The PDK used here is IHP SG13G2 with a modified .lib file: the timing, capacitance and power values were changed, while the .lef, .gds and wire RC files are unchanged. All results below are for the modified .lib, and differ from what the original PDK gives.

[src/rtl/seq_adder.sv]
// -----------------------------------------------------------------------------
// seq_adder
//   Bit-serial (chunk-serial) adder. Accepts a, b and cin with a valid/ready
//   handshake, adds CHUNK bits per cycle starting from the LSB chunk, then
//   presents sum, cout and ovf with a valid/ready handshake until consumed.
//
// State table
//   state | meaning
//   IDLE  | waiting for operands, in_ready=1
//   RUN   | adding chunk k_q of the captured operands each cycle
//   DONE  | result held; out_valid raised after one settle cycle
//
// Ports
//   clk        rising-edge clock
//   rst_n      asynchronous active-low reset
//   in_valid   operands on a/b/cin are valid
//   in_ready   block can accept operands (IDLE only)
//   a, b       WIDTH-bit operands
//   cin        carry-in
//   out_valid  result valid (DONE only)
//   out_ready  consumer accepts the result
//   sum        a + b + cin modulo 2^WIDTH
//   cout       carry out of bit WIDTH-1
//   ovf        signed overflow (carry into MSB xor carry out of MSB)
// -----------------------------------------------------------------------------
module seq_adder #(
  parameter int WIDTH = 8,
  parameter int CHUNK = 1
) (
  input  logic             clk,
  input  logic             rst_n,
  input  logic             in_valid,
  output logic             in_ready,
  input  logic [WIDTH-1:0] a,
  input  logic [WIDTH-1:0] b,
  input  logic             cin,
  output logic             out_valid,
  input  logic             out_ready,
  output logic [WIDTH-1:0] sum,
  output logic             cout,
  output logic             ovf
);

  localparam int NCHUNK = WIDTH / CHUNK;
  localparam int KW     = (NCHUNK > 1) ? $clog2(NCHUNK) : 1;
  localparam int SW     = $clog2(WIDTH) + 1;

  localparam logic [KW-1:0]    K_LAST     = KW'(NCHUNK - 1);
  localparam logic [WIDTH-1:0] CHUNK_MASK = WIDTH'({CHUNK{1'b1}});

  typedef enum logic [1:0] {
    IDLE = 2'd0,
    RUN  = 2'd1,
    DONE = 2'd2
  } state_t;

  state_t           state_q, state_d;
  logic [WIDTH-1:0] a_q, a_d;
  logic [WIDTH-1:0] b_q, b_d;
  logic [WIDTH-1:0] sum_q, sum_d;
  logic             carry_q, carry_d;
  logic [KW-1:0]    k_q, k_d;
  logic             cout_q, cout_d;
  logic             ovf_q, ovf_d;
  logic             out_valid_q, out_valid_d;

  // Chunk datapath: select chunk k of each operand and add with the carry.
  logic [SW-1:0]    shamt;
  logic [CHUNK-1:0] a_chunk;
  logic [CHUNK-1:0] b_chunk;
  logic [CHUNK:0]   chunk_sum;
  logic             msb_carry_in;
  logic [WIDTH-1:0] sum_merged;

  assign shamt     = SW'(k_q) * SW'(CHUNK);
  assign a_chunk   = CHUNK'(a_q >> shamt);
  assign b_chunk   = CHUNK'(b_q >> shamt);
  assign chunk_sum = {1'b0, a_chunk} + {1'b0, b_chunk} + {{CHUNK{1'b0}}, carry_q};

  // Carry into the top bit of the chunk recovered from its sum bit:
  // s = a ^ b ^ c_in  =>  c_in = a ^ b ^ s. Only meaningful on the last chunk,
  // where that top bit is bit WIDTH-1.
  assign msb_carry_in = a_chunk[CHUNK-1] ^ b_chunk[CHUNK-1] ^ chunk_sum[CHUNK-1];

  assign sum_merged = (sum_q & ~(CHUNK_MASK << shamt))
                    | (WIDTH'(chunk_sum[CHUNK-1:0]) << shamt);

  always_comb begin
    state_d     = state_q;
    a_d         = a_q;
    b_d         = b_q;
    sum_d       = sum_q;
    carry_d     = carry_q;
    k_d         = k_q;
    cout_d      = cout_q;
    ovf_d       = ovf_q;
    out_valid_d = out_valid_q;

    case (state_q)
      IDLE: begin
        if (in_valid) begin
          a_d     = a;
          b_d     = b;
          carry_d = cin;
          k_d     = '0;
          state_d = RUN;
        end
      end

      RUN: begin
        sum_d   = sum_merged;
        carry_d = chunk_sum[CHUNK];
        k_d     = k_q + 1'b1;
        if (k_q == K_LAST) begin
          cout_d  = chunk_sum[CHUNK];
          ovf_d   = msb_carry_in ^ chunk_sum[CHUNK];
          k_d     = '0;
          state_d = DONE;
        end
      end

      DONE: begin
        // First DONE cycle only raises out_valid; this fixes the latency at
        // NCHUNK+1 edges. out_ready is ignored until out_valid is visible.
        if (!out_valid_q) begin
          out_valid_d = 1'b1;
        end else if (out_ready) begin
          out_valid_d = 1'b0;
          state_d     = IDLE;
        end
      end

      default: begin
        state_d     = IDLE;
        out_valid_d = 1'b0;
      end
    endcase
  end

  always_ff @(posedge clk or negedge rst_n) begin
    if (!rst_n) begin
      state_q     <= IDLE;
      a_q         <= '0;
      b_q         <= '0;
      sum_q       <= '0;
      carry_q     <= 1'b0;
      k_q         <= '0;
      cout_q      <= 1'b0;
      ovf_q       <= 1'b0;
      out_valid_q <= 1'b0;
    end else begin
      state_q     <= state_d;
      a_q         <= a_d;
      b_q         <= b_d;
      sum_q       <= sum_d;
      carry_q     <= carry_d;
      k_q         <= k_d;
      cout_q      <= cout_d;
      ovf_q       <= ovf_d;
      out_valid_q <= out_valid_d;
    end
  end

  assign in_ready  = (state_q == IDLE);
  assign out_valid = out_valid_q;
  assign sum       = sum_q;
  assign cout      = cout_q;
  assign ovf       = ovf_q;

endmodule

[config.mk]
export PLATFORM = ihp-sg13g2
export DESIGN_NAME = seq_adder
export DESIGN_NICKNAME = d
export VERILOG_FILES = /design/src/rtl/seq_adder.sv
export SDC_FILE = /design/constraint.sdc
export NUM_CORES = 1
export LEC_CHECK = 0
export BUFFER_PORTS_ARGS = -buffer_cell sg13g2_buf_1
export CORE_MARGIN = 20
export CORE_UTILIZATION = 45
export CTS_BUF_LIST = sg13g2_buf_2
export DETAILED_ROUTE_END_ITERATION = 8
export GPL_TIMING_DRIVEN = 0
export LIB_FILES = /design/modified/sg13g2_stdcell_typ_1p20V_25C.lib
export PLACE_DENSITY = 0.68
export SETUP_SLACK_MARGIN = 0.4
export SYNTH_ARGS = -nofsm -noshare
export SYNTH_HDL_FRONTEND = slang
export SYNTH_SLANG_ARGS = --single-unit
[constraint.sdc]
create_clock -name clk -period 1.3 [get_ports clk]
set_input_delay 0.065 -clock clk [delete_from_list [all_inputs] [get_ports clk]]
set_output_delay 0.065 -clock clk [all_outputs]
set_load 0.02 [all_outputs]
[ihp-sg13g2_excerpts/config.mk]
# From ihp-sg13g2/config.mk (excerpt)
# The design's config.mk overrides what is set with ?=.
export DONT_USE_CELLS += \
sg13g2_lgcp_1 \
sg13g2_sighold \
sg13g2_slgcp_1 \
sg13g2_dfrbp_2
export MIN_ROUTING_LAYER    ?= Metal2
export MAX_ROUTING_LAYER    ?= Metal5
[ihp-sg13g2_excerpts/tech.lef]
# From ihp-sg13g2/lef/sg13g2_tech.lef (excerpt)
LAYER Metal2
  TYPE ROUTING ;
  DIRECTION VERTICAL ;
  PITCH 0.48 ;
  WIDTH 0.20 ;
END Metal2
LAYER Metal3
  TYPE ROUTING ;
  DIRECTION HORIZONTAL ;
  PITCH 0.42 ;
  WIDTH 0.20 ;
END Metal3
LAYER Metal4
  TYPE ROUTING ;
  DIRECTION VERTICAL ;
  PITCH 0.48 ;
  WIDTH 0.20 ;
END Metal4
LAYER Metal5
  TYPE ROUTING ;
  DIRECTION HORIZONTAL ;
  PITCH 0.42 ;
  WIDTH 0.20 ;
END Metal5
# From ihp-sg13g2/lef/sg13g2_stdcell.lef (excerpt)
SITE CoreSite
  CLASS CORE ;
  SIZE 0.48 BY 3.78 ;
END CoreSite
[ihp-sg13g2_excerpts/setRC.tcl]
# From ihp-sg13g2/setRC.tcl (excerpt)
# Resistance in kohm and capacitance in pF, per um of wire. Final timing uses extracted values instead.
set_layer_rc -layer Metal2 -resistance 2.53519E-03 -capacitance 1.69121E-04
set_layer_rc -layer Metal3 -resistance 1.54329E-03 -capacitance 1.82832E-04
set_layer_rc -layer Metal4 -resistance 6.31424E-04 -capacitance 1.66454E-04
set_layer_rc -layer Metal5 -resistance 6.84051E-04 -capacitance 8.57431E-05
set_wire_rc -signal -resistance 2.07259E-03 -capacitance 1.73072E-04
set_wire_rc -clock -resistance 2.48603E-03 -capacitance 1.44812E-04
[ihp-sg13g2_excerpts/modified/cells.lib]
/* Modified .lib (not the original IHP SG13G2 values) */
/* Excerpt of the modified library that the flow read. It holds, for a selection of cell families,
   the type with the most instances after synthesis. It also covers part of the worst setup path
   after layout. Some of that path's arcs have their delay table, with only the index points near
   the path's slews and loads. Where several tables fit an arc's edges, the slowest sets its delay;
   tables that set no delay on this path are left out. Further tables are examples, with their first
   few index points only. Other cells, attributes and tables are omitted. */
/* /design/modified/sg13g2_stdcell_typ_1p20V_25C.lib (modified) */
library (sg13g2_stdcell_typ_1p20V_25C) {
  delay_model : table_lookup;
  capacitive_load_unit (1,pf);
  leakage_power_unit : "1pW";
  time_unit : "1ns";
  voltage_unit : "1V";
  input_threshold_pct_fall : 50;
  input_threshold_pct_rise : 50;
  nom_voltage : 1.2;
  output_threshold_pct_fall : 50;
  output_threshold_pct_rise : 50;
  slew_lower_threshold_pct_fall : 20;
  slew_lower_threshold_pct_rise : 20;
  slew_upper_threshold_pct_fall : 80;
  slew_upper_threshold_pct_rise : 80;
  power_lut_template (POWER_7x7ds1) {
    variable_1 : input_transition_time;
    variable_2 : total_output_net_capacitance;
  }
  lu_table_template (TIMING_DELAY_7x7ds1) {
    variable_1 : input_net_transition;
    variable_2 : total_output_net_capacitance;
  }
  power_lut_template (passive_POWER_7x1ds1) {
    variable_1 : input_transition_time;
  }
  cell (sg13g2_a21o_1) {
    area : 12.7008;
    cell_leakage_power : 79.148;
    pin (X) {
      direction : "output";
      function : "((A1*A2)+B1)";
    }
    pin (A1) {
      direction : "input";
      capacitance : 0.00320674;
    }
    pin (A2) {
      direction : "input";
      capacitance : 0.00331266;
    }
    pin (B1) {
      direction : "input";
      capacitance : 0.00310532;
    }
  }
  cell (sg13g2_a21oi_1) {
    area : 9.072;
    pin (Y) {
      direction : "output";
      function : "!((A1*A2)+B1)";
      timing () {
        related_pin : "A2";
        timing_sense : negative_unate;
        timing_type : combinational;
        cell_rise (TIMING_DELAY_7x7ds1) {
          index_1 ("0.0186, 0.0966");
          index_2 ("0.001, 0.0234, 0.039");
          values ( \
            "0.055495, 0.188316, 0.279566", \
            "0.0839557, 0.221833, 0.313226" \
          );
        }
      }
    }
    pin (A1) {
      direction : "input";
      capacitance : 0.00355643;
    }
    pin (A2) {
      direction : "input";
      capacitance : 0.0035984;
    }
    pin (B1) {
      direction : "input";
      capacitance : 0.00339638;
    }
  }
  cell (sg13g2_buf_2) {
    area : 9.072;
    pin (X) {
      direction : "output";
      function : "A";
      timing () {
        related_pin : "A";
        timing_sense : positive_unate;
        timing_type : combinational;
        cell_fall (TIMING_DELAY_7x7ds1) {
          index_1 ("0.0186, 0.0966");
          index_2 ("0.001, 0.0468");
          values ( \
            "0.0482277, 0.0968287", \
            "0.0768897, 0.126518" \
          );
        }
      }
    }
    pin (A) {
      direction : "input";
      capacitance : 0.00243591;
    }
  }
  cell (sg13g2_buf_4) {
    area : 14.5152;
    cell_leakage_power : 259.763;
    pin (X) {
      direction : "output";
      function : "A";
    }
    pin (A) {
      direction : "input";
      capacitance : 0.003443;
    }
  }
  cell (sg13g2_dfrbpq_1) {
    area : 48.9888;
    cell_leakage_power : 204.206;
    pin (Q) {
      direction : "output";
      function : "IQ";
    }
    pin (CLK) {
      direction : "input";
      capacitance : 0.00243732;
      internal_power () {
        rise_power (passive_POWER_7x1ds1) {
          index_1 ("0.0186, 0.0966, 0.174");
          values ( \
            "0.00740136, 0.00714254, 0.00716022" \
          );
        }
      }
    }
    pin (D) {
      direction : "input";
      capacitance : 0.00124927;
    }
    pin (RESET_B) {
      direction : "input";
      capacitance : 0.00447626;
    }
    ff (IQ,IQN) {
      clear : "RESET_B'";
      clocked_on : "CLK";
      next_state : "D";
    }
  }
  cell (sg13g2_dfrbpq_2) {
    area : 50.8032;
    pin (Q) {
      direction : "output";
      function : "IQ";
      timing () {
        related_pin : "CLK";
        timing_sense : non_unate;
        timing_type : rising_edge;
        cell_rise (TIMING_DELAY_7x7ds1) {
          index_1 ("0.0186, 0.0966");
          index_2 ("0.001, 0.0468");
          values ( \
            "0.108861, 0.155509", \
            "0.133268, 0.17991" \
          );
        }
      }
    }
    pin (CLK) {
      direction : "input";
      capacitance : 0.00244557;
    }
    pin (D) {
      direction : "input";
      capacitance : 0.00125249;
    }
    pin (RESET_B) {
      direction : "input";
      capacitance : 0.00451503;
    }
    ff (IQ,IQN) {
      clear : "RESET_B'";
      clocked_on : "CLK";
      next_state : "D";
    }
  }
  cell (sg13g2_inv_1) {
    area : 5.4432;
    cell_leakage_power : 28.3514;
    pin (Y) {
      direction : "output";
      function : "!(A)";
      timing () {
        related_pin : "A";
        timing_sense : negative_unate;
        timing_type : combinational;
        cell_rise (TIMING_DELAY_7x7ds1) {
          index_1 ("0.0186, 0.0966, 0.174");
          index_2 ("0.001, 0.0234");
          values ( \
            "0.0143953, 0.0594278", \
            "0.0278834, 0.0891653", \
            "0.0346215, 0.112721" \
          );
        }
      }
    }
    pin (A) {
      direction : "input";
      capacitance : 0.0029248;
    }
  }
  cell (sg13g2_mux2_1) {
    area : 18.144;
    cell_leakage_power : 100.999;
    pin (X) {
      direction : "output";
      function : "(!S*A0)+(S*A1)";
      internal_power () {
        related_pin : "S";
        rise_power (POWER_7x7ds1) {
          index_1 ("0.0186, 0.0966, 0.174");
          index_2 ("0.001, 0.0234, 0.039");
          values ( \
            "0.00580913, 0.00605272, 0.00607032", \
            "0.00575068, 0.00598191, 0.00601928", \
            "0.00573071, 0.00591663, 0.00595605" \
          );
        }
      }
    }
    pin (A0) {
      direction : "input";
      capacitance : 0.00336447;
    }
    pin (A1) {
      direction : "input";
      capacitance : 0.00349038;
    }
    pin (S) {
      direction : "input";
      capacitance : 0.00611088;
    }
  }
  cell (sg13g2_mux2_2) {
    area : 19.9584;
    pin (X) {
      direction : "output";
      function : "(!S*A0)+(S*A1)";
      timing () {
        related_pin : "S";
        timing_sense : negative_unate;
        timing_type : combinational;
        when : "(A0 * !A1)";
        cell_fall (TIMING_DELAY_7x7ds1) {
          index_1 ("0.0186, 0.0966, 0.174");
          index_2 ("0.001, 0.0468");
          values ( \
            "0.135966, 0.202771", \
            "0.164319, 0.231339", \
            "0.18243, 0.249285" \
          );
        }
      }
    }
    pin (A0) {
      direction : "input";
      capacitance : 0.00335422;
    }
    pin (A1) {
      direction : "input";
      capacitance : 0.00347908;
    }
    pin (S) {
      direction : "input";
      capacitance : 0.00610104;
    }
  }
  cell (sg13g2_nand2_1) {
    area : 7.2576;
    cell_leakage_power : 34.1232;
    pin (Y) {
      direction : "output";
      function : "!(A*B)";
      timing () {
        related_pin : "A";
        timing_sense : negative_unate;
        timing_type : combinational;
        cell_rise (TIMING_DELAY_7x7ds1) {
          index_1 ("0.0186, 0.0966");
          index_2 ("0.001, 0.0234, 0.039");
          values ( \
            "0.0270344, 0.103364, 0.154814", \
            "0.0520097, 0.15412, 0.207406" \
          );
        }
      }
    }
    pin (A) {
      direction : "input";
      capacitance : 0.00323224;
    }
    pin (B) {
      direction : "input";
      capacitance : 0.00333549;
    }
  }
  cell (sg13g2_nor3_1) {
    area : 9.072;
    cell_leakage_power : 71.3131;
    pin (Y) {
      direction : "output";
      function : "!(A+B+C)";
      timing () {
        related_pin : "A";
        timing_sense : negative_unate;
        timing_type : combinational;
        cell_rise (TIMING_DELAY_7x7ds1) {
          index_1 ("0.0186, 0.0966, 0.174");
          index_2 ("0.001, 0.0234");
          values ( \
            "0.0836756, 0.300406", \
            "0.111551, 0.330253", \
            "0.128479, 0.353904" \
          );
        }
      }
    }
    pin (A) {
      direction : "input";
      capacitance : 0.00298087;
    }
    pin (B) {
      direction : "input";
      capacitance : 0.00299204;
    }
    pin (C) {
      direction : "input";
      capacitance : 0.00286977;
    }
  }
  cell (sg13g2_o21ai_1) {
    area : 9.072;
    cell_leakage_power : 82.316;
    pin (Y) {
      direction : "output";
      function : "!((A1+A2)*B1)";
      timing () {
        related_pin : "A1";
        timing_sense : negative_unate;
        timing_type : combinational;
        cell_rise (TIMING_DELAY_7x7ds1) {
          index_1 ("0.0186, 0.0966");
          index_2 ("0.001, 0.0234");
          values ( \
            "0.062831, 0.210209", \
            "0.0896274, 0.24067" \
          );
        }
      }
      internal_power () {
        related_pin : "B1";
        rise_power (POWER_7x7ds1) {
          index_1 ("0.0186, 0.0966");
          index_2 ("0.001, 0.0234");
          values ( \
            "0.00141543, 0.00184466", \
            "0.00128725, 0.0016474" \
          );
        }
      }
    }
    pin (A1) {
      direction : "input";
      capacitance : 0.00320297;
    }
    pin (A2) {
      direction : "input";
      capacitance : 0.00317357;
    }
    pin (B1) {
      direction : "input";
      capacitance : 0.00304915;
    }
  }
  cell (sg13g2_or2_2) {
    area : 10.8864;
    cell_leakage_power : 121.046;
    pin (X) {
      direction : "output";
      function : "(A+B)";
      timing () {
        related_pin : "B";
        timing_sense : positive_unate;
        timing_type : combinational;
        cell_fall (TIMING_DELAY_7x7ds1) {
          index_1 ("0.0186, 0.0966");
          index_2 ("0.001, 0.0468");
          values ( \
            "0.0765321, 0.129165", \
            "0.0995345, 0.152331" \
          );
        }
      }
    }
    pin (A) {
      direction : "input";
      capacitance : 0.00235785;
    }
    pin (B) {
      direction : "input";
      capacitance : 0.00219228;
    }
  }
  cell (sg13g2_xnor2_1) {
    area : 14.5152;
    cell_leakage_power : 75.9591;
    pin (Y) {
      direction : "output";
      function : "!(A^B)";
      timing () {
        related_pin : "A";
        timing_sense : non_unate;
        timing_type : combinational;
        cell_rise (TIMING_DELAY_7x7ds1) {
          index_1 ("0.0186, 0.0966, 0.174");
          index_2 ("0.001, 0.0234");
          values ( \
            "0.0386212, 0.132355", \
            "0.0581758, 0.155194", \
            "0.0703235, 0.174921" \
          );
        }
      }
    }
    pin (A) {
      direction : "input";
      capacitance : 0.00624019;
    }
    pin (B) {
      direction : "input";
      capacitance : 0.00564802;
    }
  }
}
The following results are with the modified .lib, not the original.
== Word level (Yosys, flattened, before mapping) ==
Index checks and enable logic that the tools add are counted.

* Multiplexer cells: 13
* Reduce and logical (&&, ||, !) cells: 7
* Add/sub/neg operators: 3
* Equality and inequality tests: 7
* Bitwise gates (word level): 6
* Shift-type cells: 4

{| class="wikitable"
|+ Operators with widths
! operator !! number
|-
| $shr 8x3->1 || 2
|-
| $and 8x8->8 || 1
|-
| $mux 2 || 4
|-
| $ne 2x2->1 const B || 4
|-
| $not 8->8 || 1
|-
| $or 8x8->8 || 1
|-
| $shl 1x3->8 || 1
|-
| $shl 1x3->8 const A || 1
|-
| $mux 3 || 2
|-
| $pmux 2 s3 || 1
|-
| $pmux 3 s2 || 1
|-
| $reduce_and 2->1 || 3
|-
| $pmux 1 s2 || 2
|-
| $reduce_and 4->1 || 1
|-
| $add 3x1->3 const B || 1
|-
| $eq 3x3->1 const B || 1
|-
| $mux 1 || 3
|-
| $xor 1x1->1 || 3
|-
| $add 1x1->2 || 1
|-
| $add 2x1->2 || 1
|-
| $eq 2x1->1 const B || 1
|-
| $eq 2x2->1 const B || 1
|-
| $logic_not 2->1 || 1
|-
| $reduce_bool 2->1 || 1
|-
| $reduce_or 2->1 || 1
|}

* Flip-flop bits (word level): 33
* Output and inout bits: 12
* Logic and storage cells: 49
* Input port bits: 21

== Depth between registers and ports, before layout ==
* Depth after elaboration: 5
* Depth in mapped cells: 7
* Gate-level depth less buffers: 5

== Worst setup path before layout ==
Ideal clock, no wire load.

* Path type: reg-to-reg
* Start: register state_q[0]
* End: register b_q[5]
* Buffers on the path: 2
* Slack: 351 ps
* Stages on the path, launching flop included: 6
* Setup time: 76 ps
* Data required time: 1,224 ps
* Arrival time: 874 ps
* Period minus slack after synthesis: 949 ps
* Cell sequence: dfrbpq_1 buf_4 nor2_1 nand2_2 buf_4 mux2_1

* Longest elaborated chain between the ends: 2

{| class="wikitable"
|+ RTL lines
! item !! RTL line !! text
|-
| start, declared || 57 || <nowiki>state_t state_q, state_d;</nowiki>
|-
| start signal, assigned || 152 || <nowiki>state_q <= state_d;</nowiki>
|-
| $logic_not 2->1 || - ||
|-
| named net in_ready || 33 || <nowiki>output logic in_ready,</nowiki>
|-
| $reduce_and 2->1 (no line) || - ||
|-
| end signal, assigned || 144 || <nowiki>b_q <= '0;</nowiki>
|-
| end signal, assigned || 154 || <nowiki>b_q <= b_d;</nowiki>
|-
| end, declared || 59 || <nowiki>logic [WIDTH-1:0] b_q, b_d;</nowiki>
|}

The timed path passes the listed nets, and every way through them passes these cells.
A chain may end at the register's enable or synchronous reset.

== Worst setup path after layout ==
* Start: register k_q[0]
* End: register ovf_q (netlist: ovf)

* Longest elaborated chain between the ends: 5
* Elaborated cells on any way between the ends: 9
* Those cells by class: add/sub (2); eq/ne (1); shift (2); bitwise (3); reduce/logical (1)

{| class="wikitable"
|+ RTL lines
! item !! RTL line !! text
|-
| start, declared || 62 || <nowiki>logic [KW-1:0] k_q, k_d;</nowiki>
|-
| start signal, assigned || 157 || <nowiki>k_q <= k_d;</nowiki>
|-
| $shr 8x3->1 (on tied branches) || 76, 77 ||
|-
| $add 1x1->2 || 78 || <nowiki>assign chunk_sum = {1'b0, a_chunk} + {1'b0, b_chunk} + {{CHUNK{1'b0}}, carry_q};</nowiki>
|-
| $add 2x1->2 || 78 ||
|-
| $xor 1x1->1 || 83 || <nowiki>assign msb_carry_in = a_chunk[CHUNK-1] ^ b_chunk[CHUNK-1] ^ chunk_sum[CHUNK-1];</nowiki>
|-
| $xor 1x1->1 || 116 || <nowiki>ovf_d = msb_carry_in ^ chunk_sum[CHUNK];</nowiki>
|-
| end signal, assigned || 159 || <nowiki>ovf_q <= ovf_d;</nowiki>
|-
| end, declared || 64 || <nowiki>logic ovf_q, ovf_d;</nowiki>
|}

Several ways; a longest one is shown, not always the timed one.

== Use of the excerpt's cells after synthesis ==
{| class="wikitable"
|+ Cells by type
! library cell !! number !! area of all instances (um^2)
|-
| dfrbpq_1 || 33 || 1,616.6
|-
| mux2_1 || 28 || 508.0
|-
| o21ai_1 || 7 || 63.5
|-
| nand2_1 || 7 || 50.8
|-
| nor3_1 || 5 || 45.4
|-
| inv_1 || 5 || 27.2
|-
| buf_4 || 4 || 58.1
|-
| mux2_2 || 3 || 59.9
|-
| xnor2_1 || 2 || 29.0
|-
| a21o_1 || 2 || 25.4
|-
| a21oi_1 || 2 || 18.1
|-
| or2_2 || 1 || 10.9
|-
| types not in the excerpt (10) || 20 || 346.5
|-
| total || 119 || 2,859.4
|}

== Slew, load and delay along the final worst setup path ==
With extracted wires. A load is pins plus wire; the timer also models wire resistance, so a delay can differ from the table's value at that load.

* Path type: reg-to-reg
* Launch clock arrival: 0.1775 ns

{| class="wikitable"
|+ Arcs
! library cell !! pins !! transitions !! input wire delay (ns) !! input slew (ns) !! fanout !! load (pF) !! arc delay (ns) !! output arrival (ns)
|-
| dfrbpq_2 || CLK->Q || rise->rise || 0.0000 || 0.0490 || 1 || 0.0174 || 0.1350 || 0.3124
|-
| buf_16 || A->X || rise->rise || 0.0002 || 0.0312 || 2 || 0.0342 || 0.0542 || 0.3668
|-
| buf_16 || A->X || rise->rise || 0.0003 || 0.0180 || 4 || 0.0306 || 0.0485 || 0.4156
|-
| mux2_2 || S->X || rise->fall || 0.0004 || 0.0168 || 1 || 0.0042 || 0.1400 || 0.5560
|-
| mux4_1 || A0->X || fall->fall || 0.0000 || 0.0326 || 3 || 0.0148 || 0.1822 || 0.7383
|-
| buf_2 || A->X || fall->fall || 0.0002 || 0.0636 || 2 || 0.0117 || 0.0762 || 0.8146
|-
| buf_1 || A->X || fall->fall || 0.0002 || 0.0248 || 1 || 0.0042 || 0.0500 || 0.8648
|-
| or2_2 || B->X || fall->fall || 0.0000 || 0.0183 || 1 || 0.0060 || 0.0821 || 0.9470
|-
| mux2_1 || A1->X || fall->fall || 0.0001 || 0.0249 || 1 || 0.0043 || 0.0941 || 1.0411
|-
| a21oi_1 || A2->Y || fall->rise || 0.0000 || 0.0330 || 1 || 0.0016 || 0.0644 || 1.1056
|}

* Arrival time: 1.1056 ns
* Data required time: 1.3956 ns
* Slack: 0.2900 ns

The following results are with the modified .lib, not the original.
==> results.sh <==
export IMPL_worstPathRequired_ps=1400
export IMPL_crit_type="flop to flop"
export IMPL_crit_chain="buf_16 -> buf_16 -> mux2_2 -> mux4_1 -> buf_2 -> buf_1 -> or2_2 -> mux2_1 -> a21oi_1"
export IMPL_dpl_cell_area_sq_um=3163
export IMPL_crit_fanout=4
export IMPL_antenna_found_initial=0
export IMPL_drt_total_wl_um=4726
export IMPL_rsz0062_at_grt="true"
export IMPL_yosysUniqueCellTypes=22
export IMPL_grt_overflow=0
export IMPL_instances_no_fill=188
export IMPL_dieArea_sq_um=14330
export IMPL_skew_ps=10.19
export IMPL_arrival_ps=1110
export IMPL_place_gp_congestion=0.4962
export IMPL_ys_seq_area_frac=0.5654
export IMPL_crit_path_end_kind="flop"
export IMPL_period_needed_ps=1010
export IMPL_nets=204
export IMPL_clk_pin_slew_ps=50
export IMPL_cts_root_buf="buf_2"
export IMPL_drive_above_1_share=0.2234
export IMPL_synthTopCellsByArea="dfrbpq_1 (57%), mux2_1 (18%), mux4_1 (4.0%)"
export IMPL_synth_common_cells="dfrbpq_1 (33), mux2_1 (28), nand2_1 (7), o21ai_1 (7)"
export IMPL_fp_dieW_um=119.7
export IMPL_cp_top_family="multiplexers"
export IMPL_grt_pass1_vias=1152
export IMPL_hold_class="input port to flop"
export IMPL_viasPerCell=5.782
export IMPL_drt_iter0_markers=69
export IMPL_whs_ps=40.09
export IMPL_setup_tns_final_ps=0
export IMPL_synth_flop_cell="dfrbpq_1"
export IMPL_synth_warnings=1
export IMPL_cts_buffers_inserted=9
export IMPL_synth_most_common_cell="dfrbpq_1"
export IMPL_taps=0
export IMPL_track_usage=0.04943
export IMPL_irDropWorstVdd_uv=6577
export IMPL_routedWlPerCell_um=25.14
export IMPL_hold_violations=0
export IMPL_yosysTopAreaCellShare=0.5654
export IMPL_cts_tree="done"
export IMPL_fin_area_sq_um=3518
export IMPL_core_rowCount=20
export IMPL_htree_levels=3
export IMPL_fanout_violations=0
export IMPL_fin_crit_sh=0.7769
export IMPL_synth_nets=140
export IMPL_ys_seq_elements=33
export IMPL_crit_slowest_cell="mux4_1"
export IMPL_die_y_um=119.7
export IMPL_clock_latency_ps=180
export IMPL_clk_path_buf_depth=2
export IMPL_io_buffers=32
export IMPL_dp_hpwl_um=3619
export IMPL_max_stage_delay_ps=180
export IMPL_fmax_mhz=990.1
export IMPL_outcome="finished clean"
export IMPL_antenna_left=0
export IMPL_area_growth_synth_to_final_pct=23.03
export IMPL_initial_core_util=0.4776
export IMPL_num_vias=1087
export IMPL_worst_slew_pin_slew_ps=258.4
export IMPL_drv_slew=0
export IMPL_startpoint_type="flop"
export IMPL_setup_ws_ps=290.0
export IMPL_clkSinkCount=33
export IMPL_core_area_sq_um=5988
export IMPL_powerDensity_nw_per_um2=1105
export IMPL_syn_area_per_cell_sq_um=24.03
export IMPL_path_common_cell="buf_16"
export IMPL_grt_max_degree=9
export IMPL_critPathBufInv=4
export IMPL_synthesis_area_sq_um=2859
export IMPL_hold_buffers=0
export IMPL_grt_pass1_wl_um=7480
export IMPL_dpl_cell_count=160
export IMPL_slew_headroom=0.8969
export IMPL_yosysTopAreaCell="dfrbpq_1"
export IMPL_timing_max_cap_violations=0
export IMPL_dp_slack_ps=86.01
export IMPL_setup_viol=0
export IMPL_dr_pass1_iters=4
export IMPL_power_leakage_uw=0.09478
export IMPL_synthCells=119
export IMPL_ios=33
export IMPL_drc=0
export IMPL_antenna_cells=0
## cell type report
cell class	instances	area, sq um
fill	308	2469
inverter	5	27.22
sequential	33	1618
timing repair buffer	53	497.1
clock buffer	16	145.2
buffer	6	148.8
multi-input combinational	75	1081
## cells in the final DEF (no fill, tap or decap)
cell,count
buf_1,45
dfrbpq_1,32
mux2_1,28
buf_2,19
o21ai_1,7
buf_4,6
nand2_2,5
inv_1,5
nor3_1,5
buf_16,4
nand2_1,4
mux4_1,3
mux2_2,3
nor2_1,3
nor2_2,2
xnor2_1,2
nor2b_1,2
a21o_1,2
a22oi_1,2
a21oi_1,2
nand2b_1,2
or2_2,1
nor4_1,1
nand4_1,1
dfrbpq_2,1
buf_8,1
## flip-flops by register name, indices dropped and copies added (netlist names)
name / count
ovf: 1
carry_q: 1
sum: 8
k_q: 3
state_q: 2
a_q: 8
b_q: 8
cout: 1
out_valid: 1
## metrics by stage
step | util | power (uW)
6_report | 0.5876 | 3886
5_1_grt | 0.5876 | 4153
4_1_cts | 0.5767 | 3810
3_5_place_dp | 0.5282 | 3054
3_3_place_gp | 0.5173 | 2974
2_1_floorplan | - | 2665
## routing by layer
layer,track usage,share of wire,wire [um],vias up
Metal4,0,0.022,103,0
Metal1,-,-,-,580
Metal3,0.07996,0.48,2269,24
Metal2,0.1231,0.50,2353,483
Metal5,0,0,0,-
## logic make-up (layout without fill, tap and decap cells)
logic type,count (synthesis),count (layout),synth area share
muxes,34,34,0.2386
AOI/OAI and AO/OA,13,13,0.04503
xor gates and xnor gates,2,2,0.01015
and+or+nand+nor,26,26,0.07932
DFF,33,33,0.5654
buffers and inverters,11,80,0.06155
## where the power goes
| part | switching [uW] | total (uW) | internal [uW] |
|---|---|---|---|
| Sequential | 187 | 1570 | 1390 |
| Combinational | 881 | 1870 | 993 |
| Clock | 218 | 438 | 220 |
## final timing paths
check	start	end	slack, ps	depth (start not counted)
min in group asynchronous	rst_n	k_q[0]	100	2
max in group asynchronous	rst_n	state_q[0]	900	3
hold / removal	b[2]	b_q[2]	40	2
setup / recovery	k_q[0]	ovf	290	9
hold reg to reg	out_valid	out_valid	210	2
setup reg to reg	k_q[0]	ovf	290	9
## timing repair
action                                  CTS  global route
setup buffers                             9             3
endpoints found under the setup margin   20            14
resized for setup                         7             6
pin swaps                                 5             3
No activity file was read; power rests on OpenSTA's default activity.
